===== src/rtl/udp_mode_pkg.sv =====
// udp_mode_pkg: constants shared by the UDP mode-switch receiver and the
// key-triggered transmitter (command values, command length) plus the
// receiver FSM state encoding.
package udp_mode_pkg;

    localparam logic [15:0] PKG_MODE_CAM = 16'h0001;
    localparam logic [15:0] PKG_MODE_SD  = 16'h0003;
    localparam logic [15:0] PKG_CMD_LEN  = 16'd2;

    localparam logic [1:0] ST_IDLE  = 2'd0;
    localparam logic [1:0] ST_RECV  = 2'd1;
    localparam logic [1:0] ST_CHECK = 2'd2;

    // True when the assembled payload is one of the two known mode commands.
    function automatic logic is_known_mode(input logic [15:0] value,
                                           input logic [15:0] cam_val,
                                           input logic [15:0] sd_val);
        return (value == cam_val) || (value == sd_val);
    endfunction

endpackage


===== src/rtl/udp_mode_rx_if.sv =====
// udp_mode_rx_if: receive application interface of the UDP stack
// (payload byte strobe, byte, and payload length).
interface udp_mode_rx_if;

    logic        app_rx_data_valid;
    logic [7:0]  app_rx_data;
    logic [15:0] app_rx_data_length;

    modport master (
        output app_rx_data_valid,
        output app_rx_data,
        output app_rx_data_length
    );

    modport slave (
        input app_rx_data_valid,
        input app_rx_data,
        input app_rx_data_length
    );

endinterface


===== src/rtl/udp_mode_rx.sv =====
// udp_mode_rx: assembles a 2-byte big-endian mode-switch command from the
// UDP payload stream, validates byte count, length field and value, then
// latches the new mode with an update strobe or drops it with an error pulse.
// Optional accept/reject statistics counters: define MODE_RX_STATS_EN.
module udp_mode_rx
    import udp_mode_pkg::*;
#(
    parameter logic [15:0] CMD_LEN   = PKG_CMD_LEN,
    parameter logic [15:0] MODE_CAM  = PKG_MODE_CAM,
    parameter logic [15:0] MODE_SD   = PKG_MODE_SD,
    parameter logic [15:0] INIT_MODE = PKG_MODE_CAM
) (
    input  logic          clk,
    input  logic          rst_n,
    udp_mode_rx_if.slave  rx,
    output logic [15:0]   mode_cmd,
    output logic          cam_en,
    output logic          sd_en,
    output logic          mode_update,
    output logic          cmd_err,
    output logic          busy,
    output logic [15:0]   rx_ok_cnt,
    output logic [15:0]   rx_err_cnt
);

    logic [1:0]  r_state;
    logic [15:0] r_cmd_shift;
    logic [15:0] r_byte_cnt;
    logic [15:0] r_len_q;
    logic [15:0] r_mode_cmd;
    logic        r_cam_en;
    logic        r_sd_en;
    logic        r_mode_update;
    logic        r_cmd_err;
    logic        r_busy;

    logic [1:0]  w_state_nxt;
    logic [15:0] w_shift_nxt;
    logic [15:0] w_cnt_nxt;
    logic [15:0] w_len_nxt;
    logic [15:0] w_mode_nxt;
    logic        w_check;
    logic        w_accept;
    logic        w_reject;

    // Packet verdict, evaluated during the single CHECK cycle.
    always_comb begin
        w_check  = (r_state == ST_CHECK);
        w_accept = w_check
                 && (r_byte_cnt == CMD_LEN)
                 && (r_len_q == CMD_LEN)
                 && is_known_mode(r_cmd_shift, MODE_CAM, MODE_SD);
        w_reject = w_check && !w_accept;
        if (w_accept) begin
            w_mode_nxt = r_cmd_shift;
        end else begin
            w_mode_nxt = r_mode_cmd;
        end
    end

    // FSM next state and byte-assembly datapath; a byte seen in CHECK starts
    // the next packet exactly as in IDLE so back-to-back packets lose nothing.
    always_comb begin
        w_state_nxt = r_state;
        w_shift_nxt = r_cmd_shift;
        w_cnt_nxt   = r_byte_cnt;
        w_len_nxt   = r_len_q;
        case (r_state)
            ST_IDLE, ST_CHECK: begin
                if (rx.app_rx_data_valid) begin
                    w_state_nxt = ST_RECV;
                    w_shift_nxt = {8'h00, rx.app_rx_data};
                    w_cnt_nxt   = 16'd1;
                    w_len_nxt   = rx.app_rx_data_length;
                end else begin
                    w_state_nxt = ST_IDLE;
                end
            end
            ST_RECV: begin
                if (rx.app_rx_data_valid) begin
                    w_shift_nxt = {r_cmd_shift[7:0], rx.app_rx_data};
                    if (r_byte_cnt != 16'hFFFF) begin
                        w_cnt_nxt = r_byte_cnt + 16'd1;
                    end else begin
                        w_cnt_nxt = r_byte_cnt;
                    end
                end else begin
                    w_state_nxt = ST_CHECK;
                end
            end
            default: begin
                w_state_nxt = ST_IDLE;
            end
        endcase
    end

    // State, datapath and registered outputs.
    always_ff @(posedge clk or negedge rst_n) begin
        if (!rst_n) begin
            r_state       <= ST_IDLE;
            r_cmd_shift   <= 16'h0000;
            r_byte_cnt    <= 16'd0;
            r_len_q       <= 16'd0;
            r_mode_cmd    <= INIT_MODE;
            r_cam_en      <= (INIT_MODE == MODE_CAM);
            r_sd_en       <= (INIT_MODE == MODE_SD);
            r_mode_update <= 1'b0;
            r_cmd_err     <= 1'b0;
            r_busy        <= 1'b0;
        end else begin
            r_state       <= w_state_nxt;
            r_cmd_shift   <= w_shift_nxt;
            r_byte_cnt    <= w_cnt_nxt;
            r_len_q       <= w_len_nxt;
            r_mode_cmd    <= w_mode_nxt;
            r_cam_en      <= (w_mode_nxt == MODE_CAM);
            r_sd_en       <= (w_mode_nxt == MODE_SD);
            r_mode_update <= w_accept;
            r_cmd_err     <= w_reject;
            r_busy        <= (w_state_nxt != ST_IDLE);
        end
    end

`ifdef MODE_RX_STATS_EN
    logic [15:0] r_ok_cnt;
    logic [15:0] r_err_cnt;

    // Accept/reject counters, wrapping, updated on the same edge as the pulses.
    always_ff @(posedge clk or negedge rst_n) begin
        if (!rst_n) begin
            r_ok_cnt  <= 16'd0;
            r_err_cnt <= 16'd0;
        end else begin
            if (w_accept) begin
                r_ok_cnt <= r_ok_cnt + 16'd1;
            end
            if (w_reject) begin
                r_err_cnt <= r_err_cnt + 16'd1;
            end
        end
    end

    assign rx_ok_cnt  = r_ok_cnt;
    assign rx_err_cnt = r_err_cnt;
`else
    assign rx_ok_cnt  = 16'd0;
    assign rx_err_cnt = 16'd0;
`endif

    assign mode_cmd    = r_mode_cmd;
    assign cam_en      = r_cam_en;
    assign sd_en       = r_sd_en;
    assign mode_update = r_mode_update;
    assign cmd_err     = r_cmd_err;
    assign busy        = r_busy;

endmodule


===== src/flat_wrapper.sv =====
// flat-port wrapper written by rule: the top's interface ports become plain ports
module udp_mode_rx_flat import udp_mode_pkg::*;
#(
    parameter logic [15:0] CMD_LEN   = PKG_CMD_LEN,
    parameter logic [15:0] MODE_CAM  = PKG_MODE_CAM,
    parameter logic [15:0] MODE_SD   = PKG_MODE_SD,
    parameter logic [15:0] INIT_MODE = PKG_MODE_CAM
)
  (clk, rst_n, mode_cmd, cam_en, sd_en, mode_update, cmd_err, busy, rx_ok_cnt, rx_err_cnt, rx_app_rx_data_valid, rx_app_rx_data, rx_app_rx_data_length);
  udp_mode_rx_if rx_i ();
  input  logic clk;
  input  logic rst_n;
  output logic [15:0] mode_cmd;
  output logic cam_en;
  output logic sd_en;
  output logic mode_update;
  output logic cmd_err;
  output logic busy;
  output logic [15:0] rx_ok_cnt;
  output logic [15:0] rx_err_cnt;
  input wire logic [$bits(rx_i.app_rx_data_valid)-1:0] rx_app_rx_data_valid;
  input wire logic [$bits(rx_i.app_rx_data)-1:0] rx_app_rx_data;
  input wire logic [$bits(rx_i.app_rx_data_length)-1:0] rx_app_rx_data_length;
  assign rx_i.app_rx_data_valid = rx_app_rx_data_valid;
  assign rx_i.app_rx_data = rx_app_rx_data;
  assign rx_i.app_rx_data_length = rx_app_rx_data_length;
  udp_mode_rx #(.CMD_LEN(CMD_LEN), .MODE_CAM(MODE_CAM), .MODE_SD(MODE_SD), .INIT_MODE(INIT_MODE)) u_core (.clk(clk), .rst_n(rst_n), .rx(rx_i), .mode_cmd(mode_cmd), .cam_en(cam_en), .sd_en(sd_en), .mode_update(mode_update), .cmd_err(cmd_err), .busy(busy), .rx_ok_cnt(rx_ok_cnt), .rx_err_cnt(rx_err_cnt));
endmodule

===== config.mk =====
export PLATFORM = asap7
export DESIGN_NAME = udp_mode_rx_flat
export DESIGN_NICKNAME = d
export VERILOG_FILES = /design/src/rtl/udp_mode_pkg.sv /design/src/rtl/udp_mode_rx_if.sv /design/src/rtl/udp_mode_rx.sv /design/src/flat_wrapper.sv
export SDC_FILE = /design/constraint.sdc
export NUM_CORES = 1
export LEC_CHECK = 0
export BUFFER_PORTS_ARGS = -buffer_cell BUFx4_ASAP7_75t_R
export CAP_MARGIN = 20
export CORE_MARGIN = 1.2
export CORE_UTILIZATION = 41
export CORNER = BC
export DETAILED_ROUTE_END_ITERATION = 10
export SLEW_MARGIN = 10
export SYNTH_ARGS = -nofsm -noshare
export SYNTH_HDL_FRONTEND = slang
export SYNTH_SLANG_ARGS = --single-unit
export TNS_END_PERCENT = 30

===== constraint.sdc =====
# times in ps, capacitances in fF
create_clock -name clk -period 530 [get_ports clk]
set_input_delay 0 -clock clk [delete_from_list [all_inputs] [get_ports clk]]
set_output_delay 0 -clock clk [all_outputs]
set_load 1 [all_outputs]

===== asap7_excerpts/config.mk =====
# Some lines of asap7/config.mk
# A value set with ?= is a default, which the design's own settings replace.
export DONT_USE_CELLS          = *x1p*_ASAP7* *xp*_ASAP7*
export DONT_USE_CELLS          += SDF* ICG*
export IO_PLACER_H             ?= M4
export IO_PLACER_V             ?= M5
export MIN_ROUTING_LAYER       ?= M2
export MIN_CLK_ROUTING_LAYER   ?= M4
export MAX_ROUTING_LAYER       ?= M7

===== asap7_excerpts/tech.lef =====
# Some lines of asap7/lef/asap7_tech_1x_201209.lef
LAYER M1
  TYPE ROUTING ;
  DIRECTION VERTICAL ;
  PITCH 0.036 ;
  WIDTH 0.018 ;
END M1
LAYER M2
  TYPE ROUTING ;
  DIRECTION HORIZONTAL ;
  WIDTH 0.018 ;
  PITCH 0.045 0.036 ;
END M2
LAYER M3
  TYPE ROUTING ;
  DIRECTION VERTICAL ;
  PITCH 0.036 ;
  WIDTH 0.018 ;
END M3
LAYER M4
  TYPE ROUTING ;
  DIRECTION HORIZONTAL ;
  PITCH 0.048 ;
  WIDTH 0.024 ;
END M4
LAYER M5
  TYPE ROUTING ;
  DIRECTION VERTICAL ;
  PITCH 0.048 ;
  WIDTH 0.024 ;
END M5
LAYER M6
  TYPE ROUTING ;
  DIRECTION HORIZONTAL ;
  PITCH 0.064 ;
  WIDTH 0.032 ;
END M6
LAYER M7
  TYPE ROUTING ;
  DIRECTION VERTICAL ;
  PITCH 0.064 ;
  WIDTH 0.032 ;
  TYPE ROUTING ;
  DIRECTION VERTICAL ;
END M7
# Some lines of asap7/lef/asap7sc7p5t_28_R_1x_220121a.lef
SITE asap7sc7p5t
  CLASS CORE ;
  SIZE 0.054 BY 0.270 ;
END asap7sc7p5t

===== asap7_excerpts/setRC.tcl =====
# Some lines of asap7/setRC.tcl
# kohm/um and fF/um, for estimates until the routed wires are extracted.
set_layer_rc -layer M2 -resistance 4.62311E-02 -capacitance 1.84542E-01
set_layer_rc -layer M3 -resistance 3.63251E-02 -capacitance 1.53955E-01
set_layer_rc -layer M4 -resistance 2.03083E-02 -capacitance 1.89434E-01
set_layer_rc -layer M5 -resistance 1.93005E-02 -capacitance 1.71593E-01
set_layer_rc -layer M6 -resistance 1.18619E-02 -capacitance 1.76146E-01
set_layer_rc -layer M7 -resistance 1.25311E-02 -capacitance 1.47030E-01
set_wire_rc -signal -resistance 3.23151E-02 -capacitance 1.73323E-01
set_wire_rc -clock -resistance 5.13971E-02 -capacitance 1.44549E-01

===== asap7_excerpts/cells.lib =====
/* Excerpt of the cell library that the flow read, with its values unchanged. It holds, for a
   selection of cell families, the type with the most total area after synthesis of the first run.
   Some cells of the worst setup path after layout of the first run are included. Some of that
   path's arcs have their delay table, in full. All files have the units and conditions of the
   first. Other cells, attributes and tables are omitted. */
/* asap7/lib/NLDM/asap7sc7p5t_AO_RVT_FF_nldm_211120.lib.gz */
library (asap7sc7p5t_AO_RVT_FF_nldm_211120) {
  delay_model : table_lookup;
  capacitive_load_unit (1,ff);
  leakage_power_unit : "1pW";
  time_unit : "1ps";
  voltage_unit : "1V";
  nom_temperature : 0;
  nom_voltage : 0.77;
  operating_conditions (PVT_0P77V_0C) {
    process : 1;
    temperature : 0;
    voltage : 0.77;
  }
  cell (AO21x1_ASAP7_75t_R) {
    area : 0.08748;
    leakage_power () {
      value : 82.0151;
    }
    pin (Y) {
      direction : output;
      function : "(A1 * A2) + (B)";
    }
    pin (A1) {
      direction : input;
      capacitance : 0.620008;
      rise_capacitance : 0.620008;
      fall_capacitance : 0.611597;
    }
    pin (A2) {
      direction : input;
      capacitance : 0.634173;
      rise_capacitance : 0.634173;
      fall_capacitance : 0.634001;
    }
    pin (B) {
      direction : input;
      capacitance : 0.634463;
      rise_capacitance : 0.626818;
      fall_capacitance : 0.634463;
    }
  }
}
/* asap7/lib/NLDM/asap7sc7p5t_INVBUF_RVT_FF_nldm_220122.lib.gz */
library (asap7sc7p5t_INVBUF_RVT_FF_nldm_211120) {
  lu_table_template (delay_template_7x7_x1) {
    variable_1 : input_net_transition;
    variable_2 : total_output_net_capacitance;
  }
  cell (BUFx2_ASAP7_75t_R) {
    area : 0.0729;
    leakage_power () {
      value : 86.9786;
    }
    pin (Y) {
      direction : output;
      function : "A";
    }
    pin (A) {
      direction : input;
      capacitance : 0.577042;
      rise_capacitance : 0.577042;
      fall_capacitance : 0.576706;
    }
  }
  cell (INVx1_ASAP7_75t_R) {
    area : 0.04374;
    pin (Y) {
      direction : output;
      function : "!A";
      timing () {
        related_pin : "A";
        timing_sense : negative_unate;
        timing_type : combinational;
        cell_rise (delay_template_7x7_x1) {
          index_1 ("5, 10, 20, 40, 80, 160, 320");
          index_2 ("0.72, 1.44, 2.88, 5.76, 11.52, 23.04, 46.08");
          values ( \
            "5.14806, 7.10554, 10.9386, 18.4988, 33.611, 63.8098, 124.057", \
            "6.61307, 8.77241, 12.5882, 20.1878, 35.2695, 65.3812, 125.717", \
            "8.68634, 11.5546, 16.0743, 23.6779, 38.7117, 68.7532, 129.057", \
            "11.5826, 15.3862, 21.4407, 30.6086, 45.8807, 76.0423, 136.01", \
            "15.5679, 20.7902, 28.861, 41.2033, 59.6935, 89.9615, 149.886", \
            "21.3729, 28.3053, 39.0587, 55.8996, 80.5968, 117.616, 178.899", \
            "30.1036, 39.2435, 53.6985, 75.924, 109.691, 159.007, 233.942" \
          );
        }
      }
    }
    pin (A) {
      direction : input;
      capacitance : 0.683716;
      rise_capacitance : 0.683678;
      fall_capacitance : 0.683716;
    }
  }
}
/* asap7/lib/NLDM/asap7sc7p5t_SIMPLE_RVT_FF_nldm_211120.lib.gz */
library (asap7sc7p5t_SIMPLE_RVT_FF_nldm_250407) {
  lu_table_template (delay_template_7x7) {
    variable_1 : input_net_transition;
    variable_2 : total_output_net_capacitance;
  }
  cell (NOR2x1_ASAP7_75t_R) {
    area : 0.08748;
    pin (Y) {
      direction : output;
      function : "(!A * !B)";
      timing () {
        related_pin : "B";
        timing_sense : negative_unate;
        timing_type : combinational;
        cell_fall (delay_template_7x7) {
          index_1 ("5, 10, 20, 40, 80, 160, 320");
          index_2 ("0.72, 1.44, 2.88, 5.76, 11.52, 23.04, 46.08");
          values ( \
            "5.76459, 7.58798, 11.061, 17.8188, 31.1867, 57.8425, 111.108", \
            "7.09374, 9.07232, 12.5792, 19.3799, 32.7821, 59.4597, 112.744", \
            "8.81029, 11.4265, 15.6103, 22.5113, 35.9617, 62.696, 115.993", \
            "11.1162, 14.5169, 20.0074, 28.5541, 42.3803, 69.1332, 122.453", \
            "14.1667, 18.6409, 25.8586, 37.1815, 54.4579, 82.1005, 135.469", \
            "18.2503, 24.149, 33.5791, 48.4299, 71.3225, 106.142, 161.47", \
            "23.5388, 31.4111, 43.8414, 63.4648, 93.5587, 139.744, 209.659" \
          );
        }
      }
    }
    pin (A) {
      direction : input;
      capacitance : 1.08944;
      rise_capacitance : 1.05275;
      fall_capacitance : 1.08944;
    }
    pin (B) {
      direction : input;
      capacitance : 1.10419;
      rise_capacitance : 1.10419;
      fall_capacitance : 1.10223;
    }
  }
}
/* asap7/lib/NLDM/asap7sc7p5t_SEQ_RVT_FF_nldm_220123.lib */
library (asap7sc7p5t_SEQ_RVT_FF_nldm_220123) {
  cell (DFFASRHQNx1_ASAP7_75t_R) {
    area : 0.37908;
    leakage_power () {
      value : 190.671;
    }
    pin (QN) {
      direction : output;
      function : "IQN";
    }
    pin (CLK) {
      direction : input;
      capacitance : 0.503152;
      rise_capacitance : 0.503152;
      fall_capacitance : 0.502958;
    }
    pin (D) {
      direction : input;
      capacitance : 0.623429;
      rise_capacitance : 0.623429;
      fall_capacitance : 0.620511;
    }
    pin (RESETN) {
      direction : input;
      capacitance : 0.802909;
      rise_capacitance : 0.802909;
      fall_capacitance : 0.800303;
    }
    pin (SETN) {
      direction : input;
      capacitance : 1.16446;
      rise_capacitance : 1.16211;
      fall_capacitance : 1.16446;
    }
    ff (IQN,IQNN) {
      clear : "!SETN";
      clocked_on : "CLK";
      next_state : "!D";
      preset : "!RESETN";
    }
  }
}

After elaboration in Yosys (flattened, before gate mapping)
Index checks and enable logic that the tools add are counted.
{"block": "totals", "inputBits": 27, "latch_bits": 0, "output_inout_bits": 53, "elab_cells": 47, "mem_count": 0, "romBits": 0, "register_bits": 71, "ramBits": 0}
{"block": "op_classes", "n_mux": 11, "bitwise": 0, "order_cmp": 0, "eq_ne": 12, "n_addsub": 1, "n_shift": 0, "div_mod_pow": 0, "multipliers": 0, "reduce_logical": 13}
{"cell": "$mux 16", "count": 6}
{"cell": "$eq 16x2->1 const B", "count": 4}
{"cell": "$pmux 16 s2", "count": 2}
{"cell": "$eq 16x1->1 const B", "count": 2}
{"cell": "$add 16x1->16 const B", "count": 1}
{"cell": "$ne 16x16->1 const B", "count": 1}
{"cell": "$logic_and 1x1->1", "count": 4}
{"cell": "$ne 2x2->1 const B", "count": 2}
{"cell": "$pmux 2 s2", "count": 1}
{"cell": "$reduce_and 4->1", "count": 1}
{"cell": "$reduce_bool 2->1", "count": 2}
{"cell": "$reduce_and 3->1", "count": 1}
{"cell": "$eq 2x1->1 const B", "count": 1}
{"cell": "$eq 2x2->1 const B", "count": 1}
{"cell": "$logic_not 2->1", "count": 1}
{"cell": "$mux 2", "count": 1}
{"cell": "$ne 2x1->1 const B", "count": 1}
{"cell": "$reduce_and 2->1", "count": 1}
{"cell": "$reduce_or 2->1", "count": 1}
{"cell": "$logic_not 1->1", "count": 1}
{"cell": "$logic_or 1x1->1", "count": 1}
{"cell": "$mux 1", "count": 1}

Depth between registers and ports, before layout
Gate-level depths: netlist of the first run.
{"block": "depth", "ltp_word": 6, "mapped_depth": 8, "ltp_nobuf": 5}

Worst setup path after synthesis of the first run
Ideal clock, no wire load.
{"block": "synth_timing", "kind": "register -> register", "startpoint": "register u_core.r_byte_cnt[3]", "endpoint": "register u_core.r_byte_cnt[0]", "arrival_ps": 186.8, "slack_ps": 328.6, "required_time_ps": 515.3, "stages_incl_launch_ff": 7, "path_buffers": 1, "period_less_slack_ps": 201.4, "setup_time_ps": 14.7, "cell_sequence": "DFFASRHQNx1 OR4x1 NOR3x2 AOI21x1 BUFx4f NAND2x1 OA21x2"}
{"block": "synth_between", "elab_chain_len": 3}
{"item": "start, declared", "line": "udp_mode_rx.sv:28", "text": "logic [15:0] r_byte_cnt;"}
{"item": "start signal, assigned", "line": "udp_mode_rx.sv:113", "text": "r_byte_cnt <= w_cnt_nxt;"}
{"item": "$ne 16x16->1", "line": "udp_mode_rx.sv:82", "text": "if (r_byte_cnt != 16'hFFFF) begin"}
{"item": "$ne 2x1->1 (no line)"}
{"item": "$reduce_and 4->1 (no line)"}
No other way between the ends.
A chain may end at the register's enable or synchronous reset.

Final worst setup path of the first run
{"block": "layout_timing", "startpoint": "register u_core.r_state[0]", "endpoint": "register u_core.r_cmd_shift[2]"}
{"block": "layout_between", "elab_chain_len": 4, "word_cells_on_any_way": 9, "classes_between": "eq/ne (4); mux (1); reduce/logical (4)"}
{"item": "start, declared", "line": "udp_mode_rx.sv:26", "text": "logic [1:0] r_state;"}
{"item": "start signal, assigned", "line": "udp_mode_rx.sv:111", "text": "r_state <= w_state_nxt;"}
{"item": "$eq 2x2->1 or $logic_not 2->1 (tied branches)", "line": "udp_mode_rx.sv:68", "text": "case (r_state)"}
{"item": "$reduce_or 2->1", "line": "udp_mode_rx.sv:68"}
{"item": "$ne 2x2->1 (no line) or $reduce_bool 2->1 (tied branches)"}
{"item": "$reduce_and 3->1 (no line)"}
{"item": "end signal, assigned", "line": "udp_mode_rx.sv:112", "text": "r_cmd_shift <= w_shift_nxt;"}
{"item": "end, declared", "line": "udp_mode_rx.sv:27", "text": "logic [15:0] r_cmd_shift;"}
Several ways; a longest one is shown, not always the timed one.

Cells and area after synthesis of the first run, for the excerpt's cell types
{"lib_cell": "DFFASRHQNx1", "count": 71, "area_um2": 26.915}
{"lib_cell": "BUFx2", "count": 38, "area_um2": 2.770}
{"lib_cell": "AO21x1", "count": 27, "area_um2": 2.362}
{"lib_cell": "INVx1", "count": 40, "area_um2": 1.750}
{"lib_cell": "NOR2x1", "count": 12, "area_um2": 1.050}
{"lib_cell": "other types (25)", "count": 147, "area_um2": 15.294}
{"lib_cell": "total", "count": 335, "area_um2": 50.141}

Worst setup path after layout of the first run, arc by arc
With extracted wires. A load is pins plus wire; the timer also models wire resistance, so a delay can differ from the table's value at that load.
{"block": "layout_launch", "kind": "register -> register", "launch_clock_arrival_ps": 46.7}
{"lib_cell": "DFFASRHQNx1", "arc": "CLK to QN", "edge_in_out": "rise to rise", "input_wire_delay_ps": 0.0, "input_slew_ps": 17.8, "load_cap_fF": 6.53, "arc_delay_ps": 61.6}
{"lib_cell": "INVx1", "arc": "A to Y", "edge_in_out": "rise to fall", "input_wire_delay_ps": 0.4, "input_slew_ps": 49.4, "load_cap_fF": 4.63, "arc_delay_ps": 25.4}
{"lib_cell": "AO21x1", "arc": "A2 to Y", "edge_in_out": "fall to fall", "input_wire_delay_ps": 0.2, "input_slew_ps": 34.9, "load_cap_fF": 4.47, "arc_delay_ps": 30.0}
{"lib_cell": "INVx1", "arc": "A to Y", "edge_in_out": "fall to rise", "input_wire_delay_ps": 0.3, "input_slew_ps": 26.7, "load_cap_fF": 24.28, "arc_delay_ps": 70.5}
{"lib_cell": "NOR2x1", "arc": "B to Y", "edge_in_out": "rise to fall", "input_wire_delay_ps": 8.6, "input_slew_ps": 158.0, "load_cap_fF": 0.74, "arc_delay_ps": 18.3}
{"lib_cell": "AO21x1", "arc": "B to Y", "edge_in_out": "fall to fall", "input_wire_delay_ps": 0.1, "input_slew_ps": 25.4, "load_cap_fF": 0.68, "arc_delay_ps": 18.9}
{"lib_cell": "BUFx2", "arc": "A to Y", "edge_in_out": "fall to fall", "input_wire_delay_ps": 0.1, "input_slew_ps": 9.7, "load_cap_fF": 0.84, "arc_delay_ps": 14.0}
{"block": "layout_capture", "arrival_ps": 295.1, "required_time_ps": 574.0, "slack_ps": 279.0}

==> impl_metrics.py, run 1 <==
metrics = {
    "routing": {
        "ant_nets": 0,
        "wl_m4_um": 83,
        "wirelength_um": 959,
        "first_iter_violations": 52,
        "drt-pass1-iter-count": 4,
        "wl_m3_um": 450,
        "via_per_inst": 5.799,
        "drc": 0,
        "vias": 3549,
        "drt-m2-wl_um": 385,
        "top_layer": "M5",
        "wl_per_cell_um": 1.567,
    },
    "setup_path": {
        "crit_start": "u_core.r_state[0]",
        "crit_path_start_kind": "flip-flop",
        "reg2regPathDepth": 6,
        "worstPathCellList": "INVx1, AO21x1, INVx1, NOR2x1, AO21x1, BUFx2",
        "path_max_fanout": 24,
        "r2r_end": "u_core.r_cmd_shift[2]",
        "reg2reg_slack_ps": 279,
        "critPathBufInv": 3,
        "crit_slowest_cell": "INVx1",
        "cpPeakStageDelay_ps": 71,
        "criticalPathCategory": "reg -> reg",
        "cp_top_family": "buffers and inverters",
        "path_depth": 6,
        "reg2reg_from": "u_core.r_state[0]",
        "cp.arrival_ps": 295,
        "worst_setup_path_end_kind": "flip-flop",
        "crit_path_end": "u_core.r_cmd_shift[2]",
        "required_ps": 574,
    },
    "yosys": {
        "syn_area_per_cell_sq_um": 0.1497,
        "synth_top_cells_by_area": "DFFASRHQNx1 (54%), BUFx2 (5.5%), AO21x1 (4.7%)",
        "synth_top_area_share_pct": 53.68,
        "syn_inst": 335,
        "yosysSeqAreaShare_pct": 53.68,
        "synthTopCellsByCount": "DFFASRHQNx1 (71), INVx1 (40), BUFx2 (38)",
        "yosysTopAreaCell": "DFFASRHQNx1",
        "yosysMostFrequentCell": "DFFASRHQNx1",
        "ys_seq_elements": 71,
        "synthesis.area_sq_um": 50.14,
        "ys_types": 30,
        "ys.flop_type": "DFFASRHQNx1",
        "synthArstFlopShare_pct": 100.0,
        "yosysWarnings": 1,
    },
    "placed_design": {
        "place_congestion": 0.5650,
        "pre_cts_slack_ps": 286.6,
        "io_buffers": 47,
        "dpl-instance-area_sq_um": 58.04,
        "hpwl_um": 646.7,
    },
    "floorplan": {
        "initial_utilization_pct": 42.14,
        "rows": 40,
        "core_sq_um": 119.0,
        "dieArea_sq_um": 181.1,
        "die_h_um": 13.46,
        "io_pins": 80,
        "die_x_um": 13.46,
    },
    "layout": {
        "area_growth_pct": 31.32,
        "antenna_cells": 0,
        "fin_area_sq_um": 65.84,
        "final_nets": 554,
        "drive_gt1_share_pct": 34.77,
        "utilization_pct": 55.34,
    },
    "clock_tree": {
        "clk_pin_slew_ps": 18,
        "clockBufferDepth": 2,
        "cts.sinks": 71,
        "clkLatencyLatePin_ps": 47,
        "ctsResizeCount": 0,
        "cts_tree": "done",
        "htreeDepth": 3,
        "root_buffer": "BUFx4",
        "cts_buffers": 9,
    },
    "timing": {
        "setup_viol": 0,
        "clock_skew_ps": 3.430,
        "period_needed_ps": 251.0,
        "max_freq_mhz": 3983,
        "finalWorstSetupSlack_ps": 279.0,
        "rsz0062_at_grt": "false",
        "tightest_slew_ps": 235.5,
        "period_share_pct": 47.37,
        "drv_slew": 0,
        "relSlewSlack_pct": 26.42,
        "setup_tns_ps": 0,
        "timing.final.hold_violations": 0,
    },
    "global_route": {
        "track_usage_pct": 6.751,
        "grt_pass1_vias": 3527,
        "grt_pass1_wl_um": 1602,
        "grt-ovfl-total": 0,
        "grt_max_degree": 70,
    },
    "pwr": {
        "vdd_ir_drop_max_v": 0.002717,
        "p_leak_nw": 29.46,
        "power_density_nw_per_um2": 6219,
    },
    "flow_run": {
        "maxCapViolations": 0,
    },
    "worst_hold_path": {
        "hold_class": "in -> reg",
    },
    "status": {
        "status": "finished clean",
    },
}
==> placed cells by master, fill, tap and decap left out <==
cell type    netlist  layout
OR3x1              6       6
AO31x2             1       1
AOI21x1            7       7
AOI22x1            1       1
AO21x1            27      27
INVx1             40      40
NAND2x1           22      22
AND4x1            16      16
AND5x1             8       8
BUFx8              0       1
DFFASRHQNx1       71      71
TIELOx1            1      32
AND3x1             8       8
OA21x2            17      17
NAND2x2            1       1
AND2x2            18      18
BUFx4              0      56
NOR3x2             1       1
BUFx2             38      79
NOR2x1            12      12
TIEHIx1            1      71
OAI21x1            8       8
INVx5              0       1
NOR3x1             1       1
OR4x1              7       7
OAI22x1            8       8
OR2x2              4       4
AND4x2             1       1
AO32x1             2       2
INVx3              0       2
BUFx12             0       3
==> worst reg2reg max path: stages (launching register included) <==
cell	delay [ps]
DFFASRHQNx1	62
INVx1	26
AO21x1	30
INVx1	71
NOR2x1	27
AO21x1	19
BUFx2	14
==> metrics by stage <==
stage	cells	total power, mW	hold slack [ps]
after floorplan	436	0.2228	-25.79
after CTS	612	0.4110	3.149
after global placement	517	0.2309	17.72
after detailed placement	517	0.2312	17.79
after global routing	612	0.4234	2.670
final	612	0.4095	4.474
==> cell type report <==
class | instances | area (sq um)
fill | 681 | 53.13
sequential | 71 | 26.91
multi-input combinational | 176 | 17.74
timing repair buffer | 126 | 10.56
tie | 103 | 4.505
tap | 80 | 2.333
clock buffer | 13 | 1.793
inverter | 40 | 1.750
clock inverter | 3 | 0.2479
==> cells by family after synthesis <==
kind of cell           synth area share [%]
AND/OR/NAND/NOR                       20.18
buffers and inverters                 10.76
AO/OA/AOI/OAI                         15.21
flip-flops                            53.68
other                                0.1745
==> repair_timing <==
item | in CTS | in global routing
setup buffers | 0 | 0
hold buffers | 79 | 0
hold endpoints to repair | 101 | 0
==> registers in the layout, indices dropped and copies added (netlist names) <==
register,count
u_core.mode_cmd,16
u_core.r_byte_cnt,16
u_core.r_cmd_shift,16
u_core.r_len_q,16
u_core.r_state,2
u_core.busy,1
u_core.cam_en,1
u_core.cmd_err,1
u_core.mode_update,1
u_core.sd_en,1
==> worst min-delay path by stage <==
stage                              from  cells past startpoint               endpoint
2_1_floorplan                     rst_n                      0          u_core.cam_en
3_3_place_gp       rx_app_rx_data_valid                      2  u_core.r_byte_cnt[15]
3_5_place_dp       rx_app_rx_data_valid                      2  u_core.r_byte_cnt[15]
4_1_cts        rx_app_rx_data_length[1]                      5      u_core.r_len_q[1]
5_1_grt               rx_app_rx_data[4]                      5  u_core.r_cmd_shift[4]
6_report       rx_app_rx_data_length[1]                      5      u_core.r_len_q[1]
==> routing by layer <==
layer | vias to the layer above | GRT usage [%]
M1 | 1373 | -
M6 | 0 | 0
M2 | 1941 | 15.01
M3 | 191 | 12.92
M7 | - | 0
M5 | 0 | 2.624
M4 | 44 | 2.747
==> where the power goes <==
part           switching (mW)  internal (mW)
registers              0.0136          0.155
clock network          0.0734         0.0902
logic                  0.0370         0.0403
total                   0.124          0.285
Power figures use the tool's default switching activity.
==> run 2, diff against run 1 <==
- ABC_AREA: not set -> 1
- clock period: 530 -> 245 ps (I/O delays scaled with it)
==> impl_metrics.py, run 2 <==
metrics = {
    "status": {
        "status": "finished clean",
    },
    "timing": {
        "relSlewSlack_pct": 62.85,
        "setup_viol": 0,
        "tightest_slew_ps": 118.9,
        "max_freq_mhz": 4277,
        "timing.final.hold_violations": 0,
        "period_share_pct": 95.43,
        "period_needed_ps": 233.8,
        "drv_slew": 0,
        "rsz0062_at_grt": "false",
        "finalWorstSetupSlack_ps": 11.19,
        "setup_tns_ps": 0,
        "clock_skew_ps": 2.433,
    },
    "yosys": {
        "synthArstFlopShare_pct": 100.0,
        "synth_top_area_share_pct": 45.76,
        "synth_top_cells_by_area": "DFFASRHQNx1 (46%), NOR2x1 (9.4%), NAND2x1 (8.9%)",
        "ys_types": 33,
        "ys.flop_type": "DFFASRHQNx1",
        "syn_area_per_cell_sq_um": 0.1365,
        "yosysWarnings": 1,
        "yosysSeqAreaShare_pct": 45.76,
        "ys_seq_elements": 71,
        "synthTopCellsByCount": "DFFASRHQNx1 (71), INVx1 (65), NOR2x1 (63)",
        "yosysTopAreaCell": "DFFASRHQNx1",
        "syn_inst": 431,
        "synthesis.area_sq_um": 58.82,
        "yosysMostFrequentCell": "DFFASRHQNx1",
    },
    "setup_path": {
        "worstPathCellList": "NOR2x2, NAND2x2, NOR2x2, NAND2x2, INVx4, NAND3x2, NOR3x2, AOI21x1, BUFx6f, NAND2x1, NAND2x1",
        "required_ps": 278,
        "worst_setup_path_end_kind": "flip-flop",
        "criticalPathCategory": "reg -> reg",
        "r2r_end": "u_core.r_byte_cnt[4]",
        "crit_path_end": "u_core.r_byte_cnt[4]",
        "cp_top_family": "simple AND/OR/NAND/NOR gates",
        "path_max_fanout": 9,
        "critPathBufInv": 2,
        "cp.arrival_ps": 267,
        "crit_path_start_kind": "flip-flop",
        "crit_slowest_cell": "DFFASRHQNx1",
        "reg2regPathDepth": 11,
        "reg2reg_slack_ps": 11,
        "path_depth": 11,
        "reg2reg_from": "u_core.r_byte_cnt[0]",
        "cpPeakStageDelay_ps": 53,
        "crit_start": "u_core.r_byte_cnt[0]",
    },
    "placed_design": {
        "place_congestion": 0.5468,
        "hpwl_um": 759.8,
        "io_buffers": 47,
        "pre_cts_slack_ps": 9.410,
    },
    "global_route": {
        "grt_pass1_vias": 4004,
        "track_usage_pct": 6.634,
        "grt_pass1_wl_um": 1806,
        "grt-ovfl-total": 0,
        "grt_max_degree": 70,
    },
    "floorplan": {
        "dieArea_sq_um": 206.7,
        "die_h_um": 14.38,
        "initial_utilization_pct": 42.45,
        "die_x_um": 14.38,
        "core_sq_um": 138.6,
        "rows": 43,
        "io_pins": 80,
    },
    "clock_tree": {
        "clkLatencyLatePin_ps": 46,
        "cts_buffers": 9,
        "cts_tree": "done",
        "cts.repair_timing.setup_buffer_count": 0,
        "htreeDepth": 3,
        "root_buffer": "BUFx4",
        "cts.sinks": 71,
        "clockBufferDepth": 2,
        "clk_pin_slew_ps": 16,
    },
    "pwr": {
        "vdd_ir_drop_max_v": 0.004337,
        "p_leak_nw": 36.68,
        "power_density_nw_per_um2": 11310,
    },
    "routing": {
        "wl_m4_um": 71,
        "wl_per_cell_um": 1.477,
        "vias": 3949,
        "drt-m2-wl_um": 435,
        "drc": 0,
        "drt-pass1-iter-count": 4,
        "first_iter_violations": 45,
        "via_per_inst": 5.454,
        "ant_nets": 0,
        "wirelength_um": 1069,
        "wl_m3_um": 511,
    },
    "worst_hold_path": {
        "hp-start": "rx_app_rx_data[3]",
        "hold_class": "in -> reg",
    },
    "layout": {
        "final_nets": 662,
        "drive_gt1_share_pct": 30.25,
        "antenna_cells": 0,
        "layout_commonest_cell": "BUFx2",
        "layout_common_cells": "BUFx2 (73), DFFASRHQNx1 (71), TIEHIx1 (71)",
        "area_growth_pct": 29.03,
    },
    "flow_run": {
        "maxCapViolations": 0,
    },
}
[run 2: per-stage QoR]
step	power, mW	util [%]	hold WS (ps)	area, sq um	std cells
2_1_floorplan	0.4842	-	-25.79	63.23	532
3_3_place_gp	0.5083	49.18	20.30	68.15	635
3_5_place_dp	0.5092	49.18	20.54	68.15	635
4_1_cts	0.8592	54.27	3.485	75.19	722
5_1_grt	0.8896	54.77	2.733	75.89	724
6_report	0.8586	54.77	5.524	75.89	724
[run 2: worst min-delay path by stage]
| stage | to | slack [ps] | cells after the start |
|---|---|---|---|
| 6_report | u_core.r_cmd_shift[3] | 6 | 5 |
| 5_1_grt | u_core.r_len_q[6] | 3 | 5 |
| 4_1_cts | u_core.r_cmd_shift[3] | 3 | 5 |
| 3_5_place_dp | u_core.r_len_q[5] | 21 | 2 |
| 3_3_place_gp | u_core.r_len_q[4] | 20 | 2 |
| 2_1_floorplan | u_core.cam_en | -26 | 0 |
[run 2: timing repair]
item / in CTS / in global routing
endpoints found under the setup margin: 0 / 6
gates resized for setup: 0 / 3
endpoints found under the hold margin: 95 / 0
hold buffers: 73 / 0
[run 2: layer usage]
metal	GRT usage [%]	share of wire (%)	vias to the layer above
M7	0	0	-
M6	0	0	0
M5	2.991	4.8	0
M4	1.981	6.6	49
M3	12.77	48	178
M2	14.90	41	2131
M1	-	-	1591
[run 2: worst register-to-register path: cells and delay by family (launching register included)]
| family | cells | stage delay, ps |
|---|---|---|
| simple gates | 8 | 121 |
| flops | 1 | 53 |
| buf+inv | 2 | 31 |
| compound gates | 1 | 16 |
[run 2: area by class of cell]
class / count / area, sq um
Fill cell: 737 / 62.66
Timing Repair Buffer: 137 / 12.25
Clock buffer: 12 / 1.560
Multi-Input combinational cell: 247 / 25.06
Tap cell: 86 / 2.508
Sequential cell: 71 / 26.91
Tie cell: 103 / 4.505
Inverter: 66 / 2.931
Clock inverter: 2 / 0.1604
[run 2: logic make-up (layout without fill, tap and decap cells)]
| logic type | after synthesis | in the layout | share of synthesized area (%) |
|---|---|---|---|
| simple gates | 181 | 181 | 30.44 |
| flops | 71 | 71 | 45.76 |
| other cells | 2 | 103 | 0.1487 |
| buf+inv | 111 | 217 | 11.48 |
| compound gates | 66 | 66 | 12.17 |
[run 2: power by group]
group / internal [mW] / total, mW / leakage (nW) / switching, mW
clock network: 0.165 / 0.316 / 1.41 / 0.151
logic: 0.0942 / 0.195 / 27.7 / 0.100
registers: 0.323 / 0.348 / 7.56 / 0.0244
total: 0.582 / 0.859 / 36.7 / 0.276
